File: config.mk
export PLATFORM = ihp-sg13g2
export DESIGN_NAME = pc_sequencer
export DESIGN_NICKNAME = d
export VERILOG_FILES = /design/src/rtl/pc_seq_pkg.sv /design/src/rtl/pc_seq_perf.sv /design/src/rtl/pc_sequencer.sv
export SDC_FILE = /design/constraint.sdc
export NUM_CORES = 1
export LEC_CHECK = 0
export BUFFER_PORTS_ARGS = -buffer_cell sg13g2_buf_2
export CAP_MARGIN = 15
export CORE_UTILIZATION = 29
export CTS_CLUSTER_DIAMETER = 120
export DETAILED_ROUTE_END_ITERATION = 12
export GPL_ROUTABILITY_DRIVEN = 0
export PLACE_DENSITY = 0.49
export SYNTH_ARGS = -nofsm -noshare
export SYNTH_HDL_FRONTEND = slang
export SYNTH_HIERARCHICAL = 1
export SYNTH_SLANG_ARGS = --single-unit
File: constraint.sdc
create_clock -name clock -period 1.82 [get_ports clock]
set_input_delay 0.273 -clock clock [delete_from_list [all_inputs] [get_ports clock]]
set_output_delay 0.273 -clock clock [all_outputs]
set_load 0.02 [all_outputs]
File: src/rtl/pc_seq_pkg.sv
// Shared types and constants for the fetch-stage PC sequencer.
// The optional performance counters (PC_SEQ_PERF_EN) reuse XLEN from here.
package pc_seq_pkg;

    localparam int XLEN        = 32;
    localparam int INSTR_BYTES = 4;
    localparam int FLUSH_CNT_W = 3;

    typedef enum logic [1:0] {
        ST_BOOT  = 2'd0,
        ST_RUN   = 2'd1,
        ST_HOLD  = 2'd2,
        ST_FLUSH = 2'd3
    } pc_seq_state_t;

    // Redirect targets are forced onto an instruction boundary.
    function automatic logic [XLEN-1:0] align_target(input logic [XLEN-1:0] target);
        return {target[XLEN-1:2], 2'b00};
    endfunction

endpackage

File: src/rtl/pc_seq_perf.sv
// Saturating stall-cycle and redirect counters for the PC sequencer.
// Instantiated only when PC_SEQ_PERF_EN is defined.
module pc_seq_perf
    import pc_seq_pkg::*;
(
    input  logic            clock,
    input  logic            reset,
    input  logic            stall_event,
    input  logic            redirect_event,
    output logic [XLEN-1:0] stall_cycles,
    output logic [XLEN-1:0] redirect_count
);

    logic [1:0]            event_vec;
    logic [1:0][XLEN-1:0]  count_vec;

    assign event_vec = {redirect_event, stall_event};

    genvar gi;
    generate
        for (gi = 0; gi < 2; gi++) begin : g_cnt
            logic [XLEN-1:0] cnt_reg;

            // Counters stick at all-ones rather than wrapping.
            always_ff @(posedge clock or negedge reset) begin
                if (!reset)
                    cnt_reg <= '0;
                else if (event_vec[gi] && (cnt_reg != '1))
                    cnt_reg <= cnt_reg + XLEN'(1);
            end

            assign count_vec[gi] = cnt_reg;
        end
    endgenerate

    assign stall_cycles   = count_vec[0];
    assign redirect_count = count_vec[1];

endmodule

File: src/rtl/pc_sequencer.sv
// Fetch-stage PC controller: arbitrates jump/branch redirects, stalls and the
// imem handshake onto a registered PC. Optional counters via PC_SEQ_PERF_EN.
module pc_sequencer
    import pc_seq_pkg::*;
#(
    parameter logic [XLEN-1:0] RESET_VECTOR = 32'h0000_0000,
    parameter int              FLUSH_CYCLES = 2
) (
    input  logic            clock,
    input  logic            reset,
    input  logic            stall,
    input  logic            branch_taken,
    input  logic [XLEN-1:0] branch_target,
    input  logic            jump,
    input  logic [XLEN-1:0] jump_target,
    input  logic            fetch_ready,
    output logic [XLEN-1:0] pc,
    output logic            fetch_valid,
    output logic            flush,
    output logic            misaligned,
    output logic [1:0]      state
`ifdef PC_SEQ_PERF_EN
    ,
    output logic [XLEN-1:0] stall_cycles,
    output logic [XLEN-1:0] redirect_count
`endif
);

    pc_seq_state_t          state_reg, state_next;
    logic [XLEN-1:0]        pc_reg, pc_next;
    logic [FLUSH_CNT_W-1:0] cnt_reg, cnt_next;
    logic                   misaligned_reg, misaligned_next;
    logic                   fetch_valid_reg, flush_reg;
    logic [XLEN-1:0]        target;
    logic                   advance;

    assign target  = jump ? jump_target : branch_target;
    assign advance = !stall && fetch_ready;

    always_comb begin
        state_next      = state_reg;
        pc_next         = pc_reg;
        cnt_next        = cnt_reg;
        misaligned_next = 1'b0;
        if (state_reg == ST_BOOT) begin
            state_next = ST_RUN;
        end else if (jump || branch_taken) begin
            pc_next         = align_target(target);
            misaligned_next = (target[1:0] != 2'b00);
            cnt_next        = FLUSH_CNT_W'(FLUSH_CYCLES);
            state_next      = ST_FLUSH;
        end else if (state_reg == ST_RUN) begin
            if (stall)
                state_next = ST_HOLD;
            else if (fetch_ready)
                pc_next = pc_reg + XLEN'(INSTR_BYTES);
        end else if (state_reg == ST_HOLD) begin
            // Leaving HOLD spends one edge in RUN before the PC moves again.
            if (!stall)
                state_next = ST_RUN;
        end else begin
            cnt_next = cnt_reg - FLUSH_CNT_W'(1);
            if (advance)
                pc_next = pc_reg + XLEN'(INSTR_BYTES);
            if (cnt_reg == FLUSH_CNT_W'(1))
                state_next = ST_RUN;
        end
    end

    always_ff @(posedge clock or negedge reset) begin
        if (!reset) begin
            state_reg       <= ST_BOOT;
            pc_reg          <= RESET_VECTOR;
            cnt_reg         <= '0;
            misaligned_reg  <= 1'b0;
            fetch_valid_reg <= 1'b0;
            flush_reg       <= 1'b0;
        end else begin
            state_reg       <= state_next;
            pc_reg          <= pc_next;
            cnt_reg         <= cnt_next;
            misaligned_reg  <= misaligned_next;
            fetch_valid_reg <= (state_next == ST_RUN) || (state_next == ST_FLUSH);
            flush_reg       <= (state_next == ST_FLUSH);
        end
    end

    assign pc          = pc_reg;
    assign fetch_valid = fetch_valid_reg;
    assign flush       = flush_reg;
    assign misaligned  = misaligned_reg;
    assign state       = state_reg;

`ifdef PC_SEQ_PERF_EN
    logic stall_event, redirect_event;

    assign stall_event    = (state_reg == ST_HOLD) || (fetch_valid_reg && !fetch_ready);
    assign redirect_event = (state_reg != ST_BOOT) && (jump || branch_taken);

    pc_seq_perf u_perf (
        .clock          (clock),
        .reset          (reset),
        .stall_event    (stall_event),
        .redirect_event (redirect_event),
        .stall_cycles   (stall_cycles),
        .redirect_count (redirect_count)
    );
`endif

endmodule

File: ihp-sg13g2_excerpts/config.mk
# Excerpt of ihp-sg13g2/config.mk
# The design's config.mk overrides what is set with ?=.
export DONT_USE_CELLS += \
sg13g2_lgcp_1 \
sg13g2_sighold \
sg13g2_slgcp_1 \
sg13g2_dfrbp_2
export MIN_ROUTING_LAYER    ?= Metal2
export MAX_ROUTING_LAYER    ?= Metal5
File: ihp-sg13g2_excerpts/tech.lef
# Excerpt of ihp-sg13g2/lef/sg13g2_tech.lef
LAYER Metal1
  TYPE ROUTING ;
  DIRECTION HORIZONTAL ;
  PITCH 0.42 ;
  WIDTH 0.16 ;
END Metal1
LAYER Metal2
  TYPE ROUTING ;
  DIRECTION VERTICAL ;
  PITCH 0.48 ;
  WIDTH 0.20 ;
END Metal2
LAYER Metal3
  TYPE ROUTING ;
  DIRECTION HORIZONTAL ;
  PITCH 0.42 ;
  WIDTH 0.20 ;
END Metal3
LAYER Metal4
  TYPE ROUTING ;
  DIRECTION VERTICAL ;
  PITCH 0.48 ;
  WIDTH 0.20 ;
END Metal4
LAYER Metal5
  TYPE ROUTING ;
  DIRECTION HORIZONTAL ;
  PITCH 0.42 ;
  WIDTH 0.20 ;
END Metal5
# Excerpt of ihp-sg13g2/lef/sg13g2_stdcell.lef
SITE CoreSite
  CLASS CORE ;
  SIZE 0.48 BY 3.78 ;
END CoreSite
File: ihp-sg13g2_excerpts/setRC.tcl
# Excerpt of ihp-sg13g2/setRC.tcl
# Resistance in kohm and capacitance in pF, per um of wire. Final timing uses extracted values instead.
set_layer_rc -layer Metal2 -resistance 2.53519E-03 -capacitance 1.69121E-04
set_layer_rc -layer Metal3 -resistance 1.54329E-03 -capacitance 1.82832E-04
set_layer_rc -layer Metal4 -resistance 6.31424E-04 -capacitance 1.66454E-04
set_layer_rc -layer Metal5 -resistance 6.84051E-04 -capacitance 8.57431E-05
set_wire_rc -signal -resistance 2.07259E-03 -capacitance 1.73072E-04
set_wire_rc -clock -resistance 2.48603E-03 -capacitance 1.44812E-04
File: ihp-sg13g2_excerpts/cells.lib
/* Parts of the Liberty data used for synthesis and timing (excerpt, values as in the source). It
   holds, for a selection of cell families, the type with the most total area after synthesis (run
   1). It also covers part of the worst setup path after synthesis (run 1). Delay tables are given
   for some arcs of that path. Other cells, attributes and tables are omitted. */
/* ihp-sg13g2/lib/sg13g2_stdcell_typ_1p20V_25C.lib */
library (sg13g2_stdcell_typ_1p20V_25C) {
  delay_model : table_lookup;
  capacitive_load_unit (1,pf);
  leakage_power_unit : "1pW";
  time_unit : "1ns";
  voltage_unit : "1V";
  nom_temperature : 25;
  nom_voltage : 1.2;
  operating_conditions (sg13g2_stdcell_typ_1p20V_25C) {
    process : 1;
    temperature : 25;
    voltage : 1.2;
  }
  lu_table_template (TIMING_DELAY_7x7ds1) {
    variable_1 : input_net_transition;
    variable_2 : total_output_net_capacitance;
  }
  cell (sg13g2_a221oi_1) {
    area : 14.5152;
    cell_leakage_power : 157.856;
    pin (Y) {
      direction : "output";
      function : "!((A1*A2)+(B1*B2)+C1)";
    }
    pin (A1) {
      direction : "input";
      capacitance : 0.00296655;
    }
    pin (A2) {
      direction : "input";
      capacitance : 0.00300247;
    }
    pin (B1) {
      direction : "input";
      capacitance : 0.00292453;
    }
    pin (B2) {
      direction : "input";
      capacitance : 0.00302059;
    }
    pin (C1) {
      direction : "input";
      capacitance : 0.0028559;
    }
  }
  cell (sg13g2_dfrbpq_1) {
    area : 48.9888;
    cell_leakage_power : 510.516;
    pin (Q) {
      direction : "output";
      function : "IQ";
    }
    pin (CLK) {
      direction : "input";
      capacitance : 0.00276968;
    }
    pin (D) {
      direction : "input";
      capacitance : 0.00141962;
    }
    pin (RESET_B) {
      direction : "input";
      capacitance : 0.00508666;
    }
    ff (IQ,IQN) {
      clear : "RESET_B'";
      clocked_on : "CLK";
      next_state : "D";
    }
  }
  cell (sg13g2_nand4_1) {
    area : 10.8864;
    pin (Y) {
      direction : "output";
      function : "!(A*B*C*D)";
      timing () {
        related_pin : "D";
        timing_sense : negative_unate;
        timing_type : combinational;
        cell_rise (TIMING_DELAY_7x7ds1) {
          index_1 ("0.0186, 0.0966, 0.174, 0.3294, 0.6408, 1.263, 2.5074");
          index_2 ("0.001, 0.0234, 0.039, 0.0648, 0.108, 0.18, 0.3");
          values ( \
            "0.0341768, 0.100116, 0.144279, 0.215922, 0.335954, 0.535494, 0.867365", \
            "0.0675785, 0.143957, 0.188561, 0.260605, 0.380482, 0.580152, 0.911983", \
            "0.0875561, 0.180406, 0.228904, 0.302921, 0.423152, 0.622513, 0.954425", \
            "0.114669, 0.238489, 0.297781, 0.382214, 0.509177, 0.710683, 1.04267", \
            "0.150398, 0.323961, 0.403129, 0.511877, 0.66282, 0.881918, 1.22168", \
            "0.191884, 0.435827, 0.548341, 0.695211, 0.89544, 1.16492, 1.54821", \
            "0.234669, 0.573732, 0.735272, 0.947858, 1.22359, 1.58963, 2.07837" \
          );
        }
      }
    }
    pin (A) {
      direction : "input";
      capacitance : 0.00287103;
    }
    pin (B) {
      direction : "input";
      capacitance : 0.00301034;
    }
    pin (C) {
      direction : "input";
      capacitance : 0.00302907;
    }
    pin (D) {
      direction : "input";
      capacitance : 0.00299934;
    }
  }
  cell (sg13g2_nor2b_1) {
    area : 9.072;
    cell_leakage_power : 130.258;
    pin (Y) {
      direction : "output";
      function : "!(A+!B_N)";
    }
    pin (A) {
      direction : "input";
      capacitance : 0.00292348;
    }
    pin (B_N) {
      direction : "input";
      capacitance : 0.00226593;
    }
  }
  cell (sg13g2_nor4_2) {
    area : 21.7728;
    pin (Y) {
      direction : "output";
      function : "!(A+B+C+D)";
      timing () {
        related_pin : "A";
        timing_sense : negative_unate;
        timing_type : combinational;
        cell_rise (TIMING_DELAY_7x7ds1) {
          index_1 ("0.0186, 0.0966, 0.174, 0.3294, 0.6408, 1.263, 2.5074");
          index_2 ("0.001, 0.0468, 0.078, 0.1296, 0.216, 0.36, 0.6");
          values ( \
            "0.111204, 0.386114, 0.570494, 0.875226, 1.38517, 2.23498, 3.65122", \
            "0.13666, 0.41212, 0.597162, 0.9026, 1.41326, 2.26325, 3.67965", \
            "0.153314, 0.431654, 0.616906, 0.92241, 1.43355, 2.28362, 3.69974", \
            "0.175937, 0.465974, 0.651832, 0.95763, 1.47227, 2.31937, 3.73643", \
            "0.202236, 0.523651, 0.715443, 1.02435, 1.53574, 2.3867, 3.80406", \
            "0.226634, 0.61119, 0.819002, 1.14323, 1.66535, 2.51877, 3.93516", \
            "0.251214, 0.738489, 0.981652, 1.3404, 1.89618, 2.77534, 4.20275" \
          );
        }
      }
    }
    pin (A) {
      direction : "input";
      capacitance : 0.00575888;
    }
    pin (B) {
      direction : "input";
      capacitance : 0.00571716;
    }
    pin (C) {
      direction : "input";
      capacitance : 0.00567206;
    }
    pin (D) {
      direction : "input";
      capacitance : 0.00553397;
    }
  }
  cell (sg13g2_o21ai_1) {
    area : 9.072;
    cell_leakage_power : 126.64;
    pin (Y) {
      direction : "output";
      function : "!((A1+A2)*B1)";
    }
    pin (A1) {
      direction : "input";
      capacitance : 0.00337155;
    }
    pin (A2) {
      direction : "input";
      capacitance : 0.0033406;
    }
    pin (B1) {
      direction : "input";
      capacitance : 0.00320963;
    }
  }
  cell (sg13g2_or4_1) {
    area : 14.5152;
    pin (X) {
      direction : "output";
      function : "(A+B+C+D)";
      timing () {
        related_pin : "C";
        timing_sense : positive_unate;
        timing_type : combinational;
        cell_fall (TIMING_DELAY_7x7ds1) {
          index_1 ("0.0186, 0.0966, 0.174, 0.3294, 0.6408, 1.263, 2.5074");
          index_2 ("0.001, 0.0234, 0.039, 0.0648, 0.108, 0.18, 0.3");
          values ( \
            "0.166238, 0.252877, 0.294672, 0.356589, 0.454799, 0.615515, 0.882243", \
            "0.191865, 0.279143, 0.320768, 0.382448, 0.481033, 0.642073, 0.908289", \
            "0.213231, 0.301363, 0.343039, 0.405562, 0.50387, 0.664672, 0.931329", \
            "0.247228, 0.338341, 0.380683, 0.443769, 0.542969, 0.704174, 0.971078", \
            "0.297217, 0.393971, 0.437515, 0.501449, 0.600507, 0.762731, 1.03029", \
            "0.365647, 0.474943, 0.520786, 0.586176, 0.686071, 0.84759, 1.11574", \
            "0.463388, 0.592386, 0.643482, 0.712625, 0.816076, 0.978397, 1.24595" \
          );
        }
      }
    }
    pin (A) {
      direction : "input";
      capacitance : 0.00258785;
    }
    pin (B) {
      direction : "input";
      capacitance : 0.00249715;
    }
    pin (C) {
      direction : "input";
      capacitance : 0.00246439;
    }
    pin (D) {
      direction : "input";
      capacitance : 0.00238229;
    }
  }
}
== The excerpt's cells in the synthesized netlist (run 1) ==
Cells by type
  dfrbpq_1: number 37, area 1812.6 um2
  o21ai_1: number 52, area 471.7 um2
  nor2b_1: number 25, area 226.8 um2
  a221oi_1: number 15, area 217.7 um2
  nand4_1: number 18, area 196.0 um2
  or4_1: number 6, area 87.1 um2
  nor4_2: number 1, area 21.8 um2
  types not in the excerpt (22): number 206, area 1866.5 um2
  total: number 360, area 4900.2 um2

== Cell delays on the worst setup path before layout (run 1) ==
No wires, ideal clock.
Launch
  path type: register to register
  clock arrival at the launching flip-flop: 0.0000 ns
Arcs
  dfrbpq_1: timing arc CLK -> Q, edge in and out rise -> rise, input slew 0.0000 ns, fanout 10, load 0.0450 pF, arc delay 0.2726 ns
  nand4_1: timing arc A -> Y, edge in and out rise -> fall, input slew 0.1898 ns, fanout 5, load 0.0195 pF, arc delay 0.2731 ns
  nor4_2: timing arc A -> Y, edge in and out fall -> rise, input slew 0.2578 ns, fanout 5, load 0.0154 pF, arc delay 0.2552 ns
  nand4_1: timing arc C -> Y, edge in and out rise -> fall, input slew 0.2032 ns, fanout 4, load 0.0103 pF, arc delay 0.2086 ns
  or4_1: timing arc C -> X, edge in and out fall -> fall, input slew 0.1604 ns, fanout 1, load 0.0029 pF, arc delay 0.2169 ns
  nand4_1: timing arc D -> Y, edge in and out fall -> rise, input slew 0.0430 ns, fanout 1, load 0.0014 pF, arc delay 0.0459 ns
End of the path
  arrival: 1.2723 ns
  required time: 1.6987 ns
  path slack: 0.4265 ns

==> impl_summary.log, run 1 <==
INFO  metric status = completed
INFO  metric remaining_drc_errors = 0
INFO  metric timing.critical_path.from_type = flip-flop
INFO  metric rsz0062_at_grt = false
INFO  metric layout-area-overhead-vs-synth = 25.69%
INFO  metric fmax = roughly 0.66 GHz
INFO  metric first_global_vias = 3238
INFO  metric switching_power = 0.5147 mW
INFO  metric post_cts_setup_driven_buffer_insertion_count = 0
INFO  metric fin_skew = 0.004634 ns
INFO  metric drt_first_iter_violations = 171
INFO  metric cp.required = 1.93 ns
INFO  metric slew_headroom = 0.8801
INFO  metric crit_path_top_delay_cell = sg13g2_nor4_2
INFO  metric globalRoutemetal2Util = 0.1707
INFO  metric postCtsHoldBufs = 0
INFO  metric crit_path_max_fanout = 7
INFO  metric dieWidth = between 150 and 200 um
INFO  metric timing.final.crit_share = 0.8357
INFO  metric power_density = 334.6 nW/um^2
INFO  metric placement.io_buffers = 104
INFO  metric combinationalPowerShare = 0.193
INFO  metric clkTransAtPathRegs = 0.04 ns
INFO  metric grt_first_pass_wirelength = 21690 um
INFO  metric nWellTaps = 0
INFO  metric netlist_instances = 360
INFO  metric critPathMostFrequentCell = sg13g2_nand4_1
INFO  metric dominantRegCellSynth = sg13g2_dfrbpq_1
INFO  metric largest_reg_flops = 30
INFO  metric yosysSeqAreaShare = 0.3699
INFO  metric core = 16660 um^2
INFO  metric yosysUniqueCellTypes = 29
INFO  metric row_count = 34
INFO  metric syn-cell-area = about 5000 um^2
INFO  metric number_of_max_fanout_violations_in_the_final_report = 0
INFO  metric clock_sinks = 37
INFO  metric worst_hold_path_type = primary input to flip-flop
INFO  metric power_leakage = around 670 nW
INFO  metric route.detailed.vias_per_inst = 6.108
INFO  metric worstSkewPairLatency = 0.23 ns
INFO  metric cts_htree_levels = 3
INFO  metric finalNetCount = 569
INFO  metric gates_resized_cts_repair = 0
INFO  metric n_antenna_cell = 0
INFO  metric critical_path.endpoint_type = flip-flop
INFO  metric cts_buffers = 9
INFO  metric crit_path_cell_trace = nand4_1, nor4_2, nand4_1, or4_1, nand4_1
INFO  metric route.antenna.remaining_nets = 0
INFO  metric top_level_ports = 107
INFO  metric dieArea = 27220 um^2
INFO  metric worst_slack = between 0.2 and 0.3 ns
INFO  metric swShare = 0.2497
INFO  metric layout.cells.most_common = sg13g2_buf_2
INFO  metric synth_warn = 3
INFO  metric grt_util_all_layers = 0.07105
INFO  metric worst_pin_slew = 0.3006 ns
INFO  metric routed-via-count = 3054
INFO  metric worst_ir_drop_vdd = 0.003645 V
INFO  metric cts_tree = built
INFO  metric dieHeight = 165.0 um
INFO  metric placement.setup.worst_slack = 0.3126 ns
INFO  metric timing.final.crit_period = 1.521 ns
INFO  metric globalRoutemetal3Util = 0.1187
INFO  metric postSynthRegisterBits = 37
INFO  metric setup_violations = 0
INFO  metric grt_start_max_net_pins = 9
INFO  metric metal4_layer_usage_reported_by_global_route = 0
INFO  metric firstDrtPassIters = 4
INFO  metric hold_viol = 0
INFO  metric cap_violations = 0
INFO  metric grt_remaining_overflow = 0
INFO  metric power.internal = 1.546 mW
INFO  metric arrival = 1.63 ns
INFO  metric syn_area_per_cell = between 10 and 15 um^2
INFO  metric seq_power_share = 0.614
INFO  metric layout_common_cells = sg13g2_buf_2 (107), sg13g2_o21ai_1 (52), sg13g2_buf_1 (49)
INFO  metric antenna_found_initial = 0
INFO  metric totalNegativeSetupSlack = 0 ns
INFO  metric routed_wirelength = 14210 um
INFO  metric top_usage_layer = Metal2
INFO  metric maxSlewViolCount = 0
INFO  metric fillerInstances = 1148
INFO  metric cts.path.max_buffers = 2
INFO  metric critPathMaxStageDelay = 0.32 ns
INFO  metric clockPowerShare = 0.193
INFO  metric routedWlPerCell = between 20 and 30 um
INFO  metric final_layout_size_suffix_gt1_frac = 0.2400
INFO  metric dp.final_hpwl = around 11000 um
INFO  metric floorplan.initialDensity = 0.2942
INFO  metric clk_root_buffer_cell = sg13g2_buf_4
INFO  metric crit_type = flip-flop to flip-flop
==> power by group through the flow <==
| stage | logic [mW] | registers [mW] | clock network, mW |
|---|---|---|---|
| after CTS | 0.402 | 1.27 | 0.402 |
| after floorplan | 0.171 | 1.30 | 0 |
| after detailed placement | 0.401 | 1.28 | 0 |
| after global placement | 0.400 | 1.27 | 0 |
| after global routing | 0.440 | 1.28 | 0.433 |
| final | 0.397 | 1.27 | 0.398 |
==> worst max-delay path: cells and delay by family (launching register included) <==
kind,cells,cell delay (ns)
and+or+nand+nor,5,1.14
DFF,1,0.26
==> per-stage QoR <==
step	instance area [um^2]	util	hold slack, ns	cells	power [mW]
after floorplan	4908	-	0.2860	361	1.473
after global placement	6013	0.3610	0.3083	488	1.674
after detailed placement	6013	0.3610	0.3085	488	1.677
after CTS	6160	0.3698	0.2084	500	2.069
after global routing	6160	0.3698	0.2157	500	2.150
final	6160	0.3698	0.2180	500	2.061
==> synth_stat cells, types with 5 or more instances <==
| cell | number | share of area |
|---|---|---|
| sg13g2_a21o_1 | 6 | 0.016 |
| sg13g2_a21oi_1 | 23 | 0.043 |
| sg13g2_a221oi_1 | 15 | 0.044 |
| sg13g2_a22oi_1 | 14 | 0.031 |
| sg13g2_and2_1 | 8 | 0.015 |
| sg13g2_and3_1 | 5 | 0.013 |
| sg13g2_buf_1 | 23 | 0.034 |
| sg13g2_buf_2 | 6 | 0.011 |
| sg13g2_dfrbpq_1 | 37 | 0.37 |
| sg13g2_inv_1 | 14 | 0.016 |
| sg13g2_nand2_1 | 24 | 0.036 |
| sg13g2_nand3_1 | 16 | 0.030 |
| sg13g2_nand4_1 | 18 | 0.040 |
| sg13g2_nor2_1 | 20 | 0.030 |
| sg13g2_nor2b_1 | 25 | 0.046 |
| sg13g2_nor3_1 | 6 | 0.011 |
| sg13g2_nor4_1 | 13 | 0.029 |
| sg13g2_o21ai_1 | 52 | 0.096 |
| sg13g2_or2_1 | 7 | 0.013 |
| sg13g2_or4_1 | 6 | 0.018 |
==> final cells by class <==
type,instances,area (um^2),share of cell area
Clock inverter,3,16.33,0.002651
Clock buffer,9,130.6,0.02121
Timing Repair Buffer,156,1326,0.2153
Inverter,14,76.20,0.01237
Sequential cell,37,1813,0.2943
Tie cell,2,14.52,0.002356
Multi-Input combinational cell,279,2783,0.4518
==> worst paths after layout <==
| kind | start | to | slack (ns) | depth (start not counted) |
|---|---|---|---|---|
| max in group asynchronous | reset | pc[22]$_DFFE_PN0P_ | 1.05 | 3 |
| min in group asynchronous | reset | pc[8]$_DFFE_PN0P_ | 0.31 | 1 |
| setup reg to reg | pc[8]$_DFFE_PN0P_ | pc[31]$_DFFE_PN0P_ | 0.30 | 5 |
| hold / removal | stall | fetch_valid$_DFF_PN0_ | 0.22 | 2 |
| hold reg to reg | cnt_reg[0]$_DFFE_PN0P_ | cnt_reg[0]$_DFFE_PN0P_ | 0.32 | 2 |
| setup / recovery | pc[8]$_DFFE_PN0P_ | pc[31]$_DFFE_PN0P_ | 0.30 | 5 |
==> layer usage <==
metal   part of all wire  wire (um)  vias up
Metal2              0.52       7384     1403
Metal5                 0          0        -
Metal3              0.47       6743       23
Metal4            0.0060         85        0
Metal1                 -          -     1628
==> cells by family (layout without fill, tap and decap cells) <==
family,count (synthesis),in the layout,synth area share
xor gates and xnor gates,1,1,0.002962
AOI/OAI and AO/OA,110,110,0.2298
DFF,37,37,0.3699
muxes,1,1,0.003703
buffers and inverters,43,182,0.06072
and+or+nand+nor,167,167,0.3314
other,1,2,0.001481
Note: power is estimated with default switching activity, not from simulation.
==> inputs of run 2 (changes only) <==
Clock period 1.82 ns to 1.4 ns, I/O delays scaled along.
==> run 2 against run 1 <==
Net effect: non-clock buffer count grew 31; total power grew 31%; flip-flop and latch count is the same; via count grew 5.6%; sequential share of layout area shrank 1.2 points; cell area grew 4.3%; register-to-register slack lost 0.21 ns; global-route usage shrank 0.13 points; first-iteration DRC count grew 16%; fmax grew 16%; utilization grew 1.6 points; sequential power grew 28%; largest power group unchanged; highest routed layer unchanged.
==> impl_summary.log, run 2 (synthesized netlist as in run 1, its figures left out) <==
INFO  metric dieHeight = 165.0 um (unchanged)
INFO  metric cp.required = 1.50 ns (was 1.93 ns)
INFO  metric hold_viol = 0 (unchanged)
INFO  metric power.internal = 2.029 mW (was 1.546 mW)
INFO  metric fmax = 0.7623 GHz (was 0.6575 GHz)
INFO  metric finalNetCount = 600 (was 569)
INFO  metric worst_hold_path_type = primary input to flip-flop (unchanged)
INFO  metric worst_ir_drop_vdd = 0.006120 V (was 0.003645 V)
INFO  metric routed-via-count = 3224 (was 3054)
INFO  metric crit_path_cell_trace = nand4_1, nor4_2, buf_2, nand4_1, buf_1, nand3_1, nand4_1 (was nand4_1, nor4_2, nand4_1, or4_1, nand4_1)
INFO  metric status = completed (unchanged)
INFO  metric cts_htree_levels = 3 (unchanged)
INFO  metric floorplan.initialDensity = 0.2942 (unchanged)
INFO  metric drt_first_iter_violations = 198 (was 171)
INFO  metric postCtsHoldBufs = 0 (unchanged)
INFO  metric grt_start_max_net_pins = 9 (unchanged)
INFO  metric clk_root_buffer_cell = sg13g2_buf_4 (unchanged)
INFO  metric core = 16660 um^2 (unchanged)
INFO  metric seq_power_share = 0.601 (was 0.614)
INFO  metric top_level_ports = 107 (unchanged)
INFO  metric layout_common_cells = sg13g2_buf_2 (116), sg13g2_buf_1 (69), sg13g2_o21ai_1 (52) (was sg13g2_buf_2 (107), sg13g2_o21ai_1 (52), sg13g2_buf_1 (49))
INFO  metric instances_no_fill = 531 (was 500)
INFO  metric final_layout_size_suffix_gt1_frac = 0.2486 (was 0.2400)
INFO  metric crit_type = flip-flop to flip-flop (unchanged)
INFO  metric rsz0062_at_grt = false (unchanged)
INFO  metric grt_remaining_overflow = 0 (unchanged)
INFO  metric crit_path_max_fanout = 6 (was 7)
INFO  metric layout.cells.most_common = sg13g2_buf_2 (unchanged)
INFO  metric clockPowerShare = 0.190 (was 0.193)
INFO  metric firstDrtPassIters = 4 (unchanged)
INFO  metric timing.critical_path.from_type = flip-flop (unchanged)
INFO  metric number_of_max_fanout_violations_in_the_final_report = 0 (unchanged)
INFO  metric power_leakage = 660.0 nW (was 670.3 nW)
INFO  metric fillerInstances = 1117 (was 1148)
INFO  metric maxSlewViolCount = 0 (unchanged)
INFO  metric arrival = 1.42 ns (was 1.63 ns)
INFO  metric swShare = 0.2493 (was 0.2497)
INFO  metric setup_violations = 0 (unchanged)
INFO  metric route.detailed.vias_per_inst = 6.072 (was 6.108)
INFO  metric dieWidth = 165.0 um (unchanged)
INFO  metric worst_pin_slew = 0.2871 ns (was 0.3006 ns)
INFO  metric clkTransAtPathRegs = 0.05 ns (was 0.04 ns)
INFO  metric dieArea = 27220 um^2 (unchanged)
INFO  metric routed_wirelength = 14170 um (was 14210 um)
INFO  metric critical_path.top_delay_family = simple AND/OR/NAND/NOR gates (unchanged)
INFO  metric power_density = 420.7 nW/um^2 (was 334.6 nW/um^2)
INFO  metric clock_sinks = 37 (unchanged)
INFO  metric grt_util_all_layers = 0.06971 (was 0.07105)
INFO  metric critical_path_depth = 7 (was 5)
INFO  metric critPathMostFrequentCell = sg13g2_nand4_1 (unchanged)
INFO  metric combinationalPowerShare = 0.209 (was 0.193)
INFO  metric cts.path.max_buffers = 2 (unchanged)
INFO  metric totalNegativeSetupSlack = 0 ns (unchanged)
INFO  metric dpl.cell_count = 514 (was 488)
INFO  metric cap_violations = 0 (unchanged)
INFO  metric fin_skew = 0.007041 ns (was 0.004634 ns)
INFO  metric placement.io_buffers = 104 (unchanged)
INFO  metric largest_reg_flops = 30 (unchanged)
INFO  metric worstSkewPairLatency = 0.24 ns (was 0.23 ns)
INFO  metric first_global_vias = 3279 (was 3238)
INFO  metric remaining_drc_errors = 0 (unchanged)
INFO  metric grt_first_pass_wirelength = 21420 um (was 21690 um)
INFO  metric row_count = 34 (unchanged)
INFO  metric routedWlPerCell = 26.69 um (was 28.43 um)
INFO  metric layout-area-overhead-vs-synth = 31.14% (was 25.69%)
INFO  metric critical_path.endpoint_type = flip-flop (unchanged)
INFO  metric n_antenna_cell = 0 (unchanged)
INFO  metric cts_buffers = 9 (unchanged)
INFO  metric dp.final_hpwl = 11560 um (was 11440 um)
INFO  metric worst-path-buf-inv = 2 (was 0)
INFO  metric cts_tree = built (unchanged)
INFO  metric crit_path_top_delay_cell = sg13g2_nand4_1 (was sg13g2_nor4_2)
INFO  metric nWellTaps = 0 (unchanged)
INFO  metric antenna_found_initial = 0 (unchanged)
INFO  metric route.antenna.remaining_nets = 0 (unchanged)
INFO  metric rr_worst_depth = 7 (was 5)
INFO  metric worst_hold_path.num_cells = 2 (unchanged)
INFO  metric switching_power = 0.6740 mW (was 0.5147 mW)
INFO  metric timing.final.crit_period = 1.312 ns (was 1.521 ns)
INFO  metric timing.final.crit_share = 0.9370 (was 0.8357)
INFO  metric slew_headroom = 0.8855 (was 0.8801)
INFO  metric critPathMaxStageDelay = 0.24 ns (was 0.32 ns)
## run 2: cell count changes in the layout (fill, tap and decap cells not counted)
| cell | previous run | this run |
|---|---|---|
| sg13g2_dfrbpq_2 | 0 | 1 |
| sg13g2_buf_8 | 0 | 1 |
| sg13g2_buf_1 | 49 | 69 |
| sg13g2_buf_2 | 107 | 116 |
| sg13g2_dfrbpq_1 | 37 | 36 |
| sg13g2_buf_4 | 9 | 10 |
## run 2: worst reg2reg max path: stages, from the launching register on
cell             delay (ns)
sg13g2_dfrbpq_1        0.23
sg13g2_nand4_1         0.24
sg13g2_nor4_2          0.14
sg13g2_buf_2           0.13
sg13g2_nand4_1         0.15
sg13g2_buf_1           0.12
sg13g2_nand3_1         0.05
sg13g2_nand4_1         0.11
## run 2: power groups by stage
| stage | registers, mW | logic [mW] | clock network [mW] |
|---|---|---|---|
| global route | 1.64 | 0.629 | 0.569 |
| detailed placement | 1.64 | 0.566 | 0 |
| floorplan | 1.69 | 0.223 | 0 |
| global placement | 1.63 | 0.565 | 0 |
| finish | 1.62 | 0.564 | 0.515 |
| CTS | 1.62 | 0.570 | 0.521 |
## run 2: area by class of cell
cell class,count,area (um^2),area share
sequential,37,1814,0.2823
clock buffer,9,130.6,0.02033
inverter,14,76.20,0.01186
multi-input combinational,279,2783,0.4331
timing repair buffer,187,1591,0.2476
tie,2,14.52,0.002259
clock inverter,3,16.33,0.002541
## run 2: repair_timing
item                       4_1_cts  5_1_grt
setup buffers                    0        5
setup endpoints to repair        0        9
gates resized for setup          0        2
## run 2: path summary, 6_finish.rpt
path / endpoint / startpoint / slack (ns)
max: pc[31]$_DFFE_PN0P_ / pc[2]$_DFFE_PN0P_ / 0.09
min: fetch_valid$_DFF_PN0_ / stall / 0.15
max reg2reg: pc[31]$_DFFE_PN0P_ / pc[2]$_DFFE_PN0P_ / 0.09
min reg2reg: cnt_reg[0]$_DFFE_PN0P_ / cnt_reg[0]$_DFFE_PN0P_ / 0.32
max in group asynchronous: pc[24]$_DFFE_PN0P_ / reset / 0.80
min in group asynchronous: pc[17]$_DFFE_PN0P_ / reset / 0.21
## run 2: per-stage QoR
step / instance area [um^2] / hold WS, ns / util / power (mW) / setup WS [ns]
after floorplan: 4908 / 0.2860 / - / 1.915 / 0.006463
after global placement: 6238 / 0.3064 / 0.3745 / 2.199 / 0.08704
after detailed placement: 6238 / 0.3067 / 0.3745 / 2.204 / 0.05513
after CTS: 6385 / 0.1417 / 0.3833 / 2.713 / 0.03939
after global routing: 6427 / 0.1331 / 0.3858 / 2.834 / 0.004731
final: 6427 / 0.1476 / 0.3858 / 2.703 / 0.08821
## run 2: routing by layer
metal	track usage	wire length (um)	share of wire	up-vias
Metal5	0	0	0	-
Metal4	0.0006767	163	0.012	0
Metal3	0.1115	6497	0.46	36
Metal2	0.1732	7511	0.53	1486
Metal1	-	-	-	1702
==> inputs of run 3 (changes only) <==
Settings changed: CORE_MARGIN from default to 20, MAX_ROUTING_LAYER from default to Metal4.
==> run 3 against run 2 <==
Net effect: clock skew down 0.0055 ns; cell area grew 0.37%; sequential share of layout area down 0.10 points; first-iteration DRC count fell by 28%; final cell count fell by 0.75%; register-to-register slack barely moved; flip-flop and latch count is the same; non-clock buffer count decreased by 4; combinational power fell by 0.9%; total power decreased by 0.31%; largest power group unchanged; highest routed layer unchanged.
==> impl_summary.log, run 3 (synthesized netlist as in run 1, its figures left out) <==
INFO  metric row_count = 33 (was 34)
INFO  metric layout-area-overhead-vs-synth = 31.62% (was 31.14%)
INFO  metric first_global_vias = 3285 (was 3279)
INFO  metric routedWlPerCell = 27.07 um (was 26.69 um)
INFO  metric grt_remaining_overflow = 0 (unchanged)
INFO  metric finalHoldWorstSlack = 0.1552 ns (was 0.1476 ns)
INFO  metric instances_no_fill = 527 (was 531)
INFO  metric cts_htree_levels = 3 (unchanged)
INFO  metric route.antenna.remaining_nets = 0 (unchanged)
INFO  metric core = 16170 um^2 (was 16660 um^2)
INFO  metric seq_area = 1814 um^2 (unchanged)
INFO  metric arrival = 1.41 ns (was 1.42 ns)
INFO  metric antenna_found_initial = 0 (unchanged)
INFO  metric layout.cells.most_common = sg13g2_buf_2 (unchanged)
INFO  metric timing.critical_path.from_type = flip-flop (unchanged)
INFO  metric layout_common_cells = sg13g2_buf_2 (115), sg13g2_buf_1 (63), sg13g2_o21ai_1 (52) (was sg13g2_buf_2 (116), sg13g2_buf_1 (69), sg13g2_o21ai_1 (52))
INFO  metric fmax = 0.7688 GHz (was 0.7623 GHz)
INFO  metric postLayoutCoreUtil = 0.3990 (was 0.3858)
INFO  metric top_level_ports = 107 (unchanged)
INFO  metric cts.path.max_buffers = 2 (unchanged)
INFO  metric setup_violations = 0 (unchanged)
INFO  metric clk_root_buffer_cell = sg13g2_buf_4 (unchanged)
INFO  metric post_dp_cell_area = 6234 um^2 (was 6238 um^2)
INFO  metric critical_path.endpoint_type = flip-flop (unchanged)
INFO  metric dieWidth = 170.0 um (was 165.0 um)
INFO  metric totalNegativeSetupSlack = 0 ns (unchanged)
INFO  metric worst_pin_slew = 0.2495 ns (was 0.2871 ns)
INFO  metric finalNetCount = 596 (was 600)
INFO  metric cp.required = 1.51 ns (was 1.50 ns)
INFO  metric power_leakage = 623.8 nW (was 660.0 nW)
INFO  metric slew_headroom = 0.9005 (was 0.8855)
INFO  metric route.detailed.vias_per_inst = 5.928 (was 6.072)
INFO  metric largest_reg_flops = 30 (unchanged)
INFO  metric postLayoutCellArea = 6450 um^2 (was 6427 um^2)
INFO  metric worst_ir_drop_vdd = 0.004030 V (was 0.006120 V)
INFO  metric worst_slack = 0.09924 ns (was 0.08821 ns)
INFO  metric routed-via-count = 3124 (was 3224)
INFO  metric clock_sinks = 37 (unchanged)
INFO  metric fin_total_pwr = 2.695 mW (was 2.703 mW)
INFO  metric cts_tree = built (unchanged)
INFO  metric power_density = 417.8 nW/um^2 (was 420.7 nW/um^2)
INFO  metric routed_wirelength = 14270 um (was 14170 um)
INFO  metric rsz0062_at_grt = false (unchanged)
INFO  metric combinationalPowerShare = 0.207 (was 0.209)
INFO  metric dp.final_hpwl = 11740 um (was 11560 um)
INFO  metric swShare = 0.2464 (was 0.2493)
INFO  metric hold_viol = 0 (unchanged)
INFO  metric floorplan.initialDensity = 0.3031 (was 0.2942)
INFO  metric multi_input_area = 2798 um^2 (was 2783 um^2)
INFO  metric crit_type = flip-flop to flip-flop (unchanged)
INFO  metric dpl.cell_count = 510 (was 514)
INFO  metric power.internal = 2.030 mW (was 2.029 mW)
INFO  metric cts_buffers = 9 (unchanged)
INFO  metric nWellTaps = 0 (unchanged)
INFO  metric remaining_drc_errors = 0 (unchanged)
INFO  metric worst_hold_path_type = primary input to flip-flop (unchanged)
INFO  metric timing.final.crit_share = 0.9291 (was 0.9370)
INFO  metric timing.final.crit_period = 1.301 ns (was 1.312 ns)
INFO  metric final_layout_size_suffix_gt1_frac = 0.2581 (was 0.2486)
INFO  metric clockPowerShare = 0.189 (was 0.190)
INFO  metric grt_first_pass_wirelength = 22070 um (was 21420 um)
INFO  metric placement.io_buffers = 104 (unchanged)
INFO  metric clkTransAtPathRegs = 0.04 ns (was 0.05 ns)
INFO  metric fin_skew = 0.001574 ns (was 0.007041 ns)
INFO  metric grt_start_max_net_pins = 9 (unchanged)
INFO  metric maxSlewViolCount = 0 (unchanged)
INFO  metric placement.setup.worst_slack = 0.04698 ns (was 0.05513 ns)
INFO  metric number_of_max_fanout_violations_in_the_final_report = 0 (unchanged)
INFO  metric cap_violations = 0 (unchanged)
INFO  metric n_antenna_cell = 0 (unchanged)
INFO  metric worstSkewPairLatency = 0.23 ns (was 0.24 ns)
INFO  metric switching_power = 0.6642 mW (was 0.6740 mW)
INFO  metric postCtsHoldBufs = 0 (unchanged)
INFO  metric drt_first_iter_violations = 142 (was 198)
INFO  metric grt_util_all_layers = 0.09356 (was 0.06971)
INFO  metric seq_power_share = 0.604 (was 0.601)
INFO  metric status = completed (unchanged)
INFO  metric firstDrtPassIters = 4 (unchanged)
INFO  metric dieHeight = 170.0 um (was 165.0 um)
INFO  metric crit_path_max_fanout = 6 (unchanged)
INFO  metric dieArea = 28900 um^2 (was 27220 um^2)
INFO  metric fillerInstances = 1109 (was 1117)
-- run 3: cell count changes in the layout (fill, tap and decap cells not counted) --
cell | previous run | this run
sg13g2_buf_4 | 10 | 11
sg13g2_buf_2 | 116 | 115
sg13g2_nand2_2 | 0 | 1
sg13g2_nor4_1 | 13 | 12
sg13g2_nand2_1 | 24 | 23
sg13g2_buf_1 | 69 | 63
sg13g2_nor4_2 | 1 | 2
sg13g2_buf_8 | 1 | 3
-- run 3: power groups by stage --
stage | clock (mW) | sequential (mW) | combinational, mW
floorplan | 0 | 1.69 | 0.223
global placement | 0 | 1.64 | 0.555
detailed placement | 0 | 1.64 | 0.557
CTS | 0.526 | 1.63 | 0.560
global route | 0.568 | 1.64 | 0.619
finish | 0.508 | 1.63 | 0.559
-- run 3: per-layer routing --
metal	part of all wire	vias up	track usage	wire [um]
Metal5	0	-	-	0
Metal2	0.54	1399	0.1657	7776
Metal4	0.0094	0	0	134
Metal1	-	1689	-	-
Metal3	0.45	36	0.1098	6357
-- run 3: layout make-up --
class	instances	area share
clock inverter	3	0.002532
sequential	37	0.2813
tie	2	0.002250
inverter	14	0.01181
multi-input combinational	279	0.4338
clock buffer	9	0.02025
timing repair buffer	183	0.2481
-- run 3: worst paths after layout --
| path | start | end | slack, ns | depth (start not counted) |
|---|---|---|---|---|
| hold / removal | stall | fetch_valid$_DFF_PN0_ | 0.16 | 2 |
| min in group asynchronous | reset | pc[7]$_DFFE_PN0P_ | 0.23 | 1 |
| setup reg to reg | pc[3]$_DFFE_PN0P_ | pc[28]$_DFFE_PN0P_ | 0.1 | 7 |
| setup / recovery | pc[3]$_DFFE_PN0P_ | pc[28]$_DFFE_PN0P_ | 0.1 | 7 |
| hold reg to reg | cnt_reg[0]$_DFFE_PN0P_ | cnt_reg[0]$_DFFE_PN0P_ | 0.32 | 2 |
| max in group asynchronous | reset | misaligned$_DFF_PN0_ | 0.83 | 3 |
-- run 3: repair_timing --
action / CTS / global route
gates resized for setup: 0 / 6
setup endpoints to repair: 0 / 16
setup buffers: 0 / 5
-- run 3: critical path, stage by stage (launching register included) --
cell             delay, ns
sg13g2_dfrbpq_1       0.24
sg13g2_nand4_1        0.12
sg13g2_buf_2          0.11
sg13g2_nor4_2         0.21
sg13g2_buf_2          0.15
sg13g2_nand3_1        0.11
sg13g2_or4_1          0.18
sg13g2_nand4_1        0.05
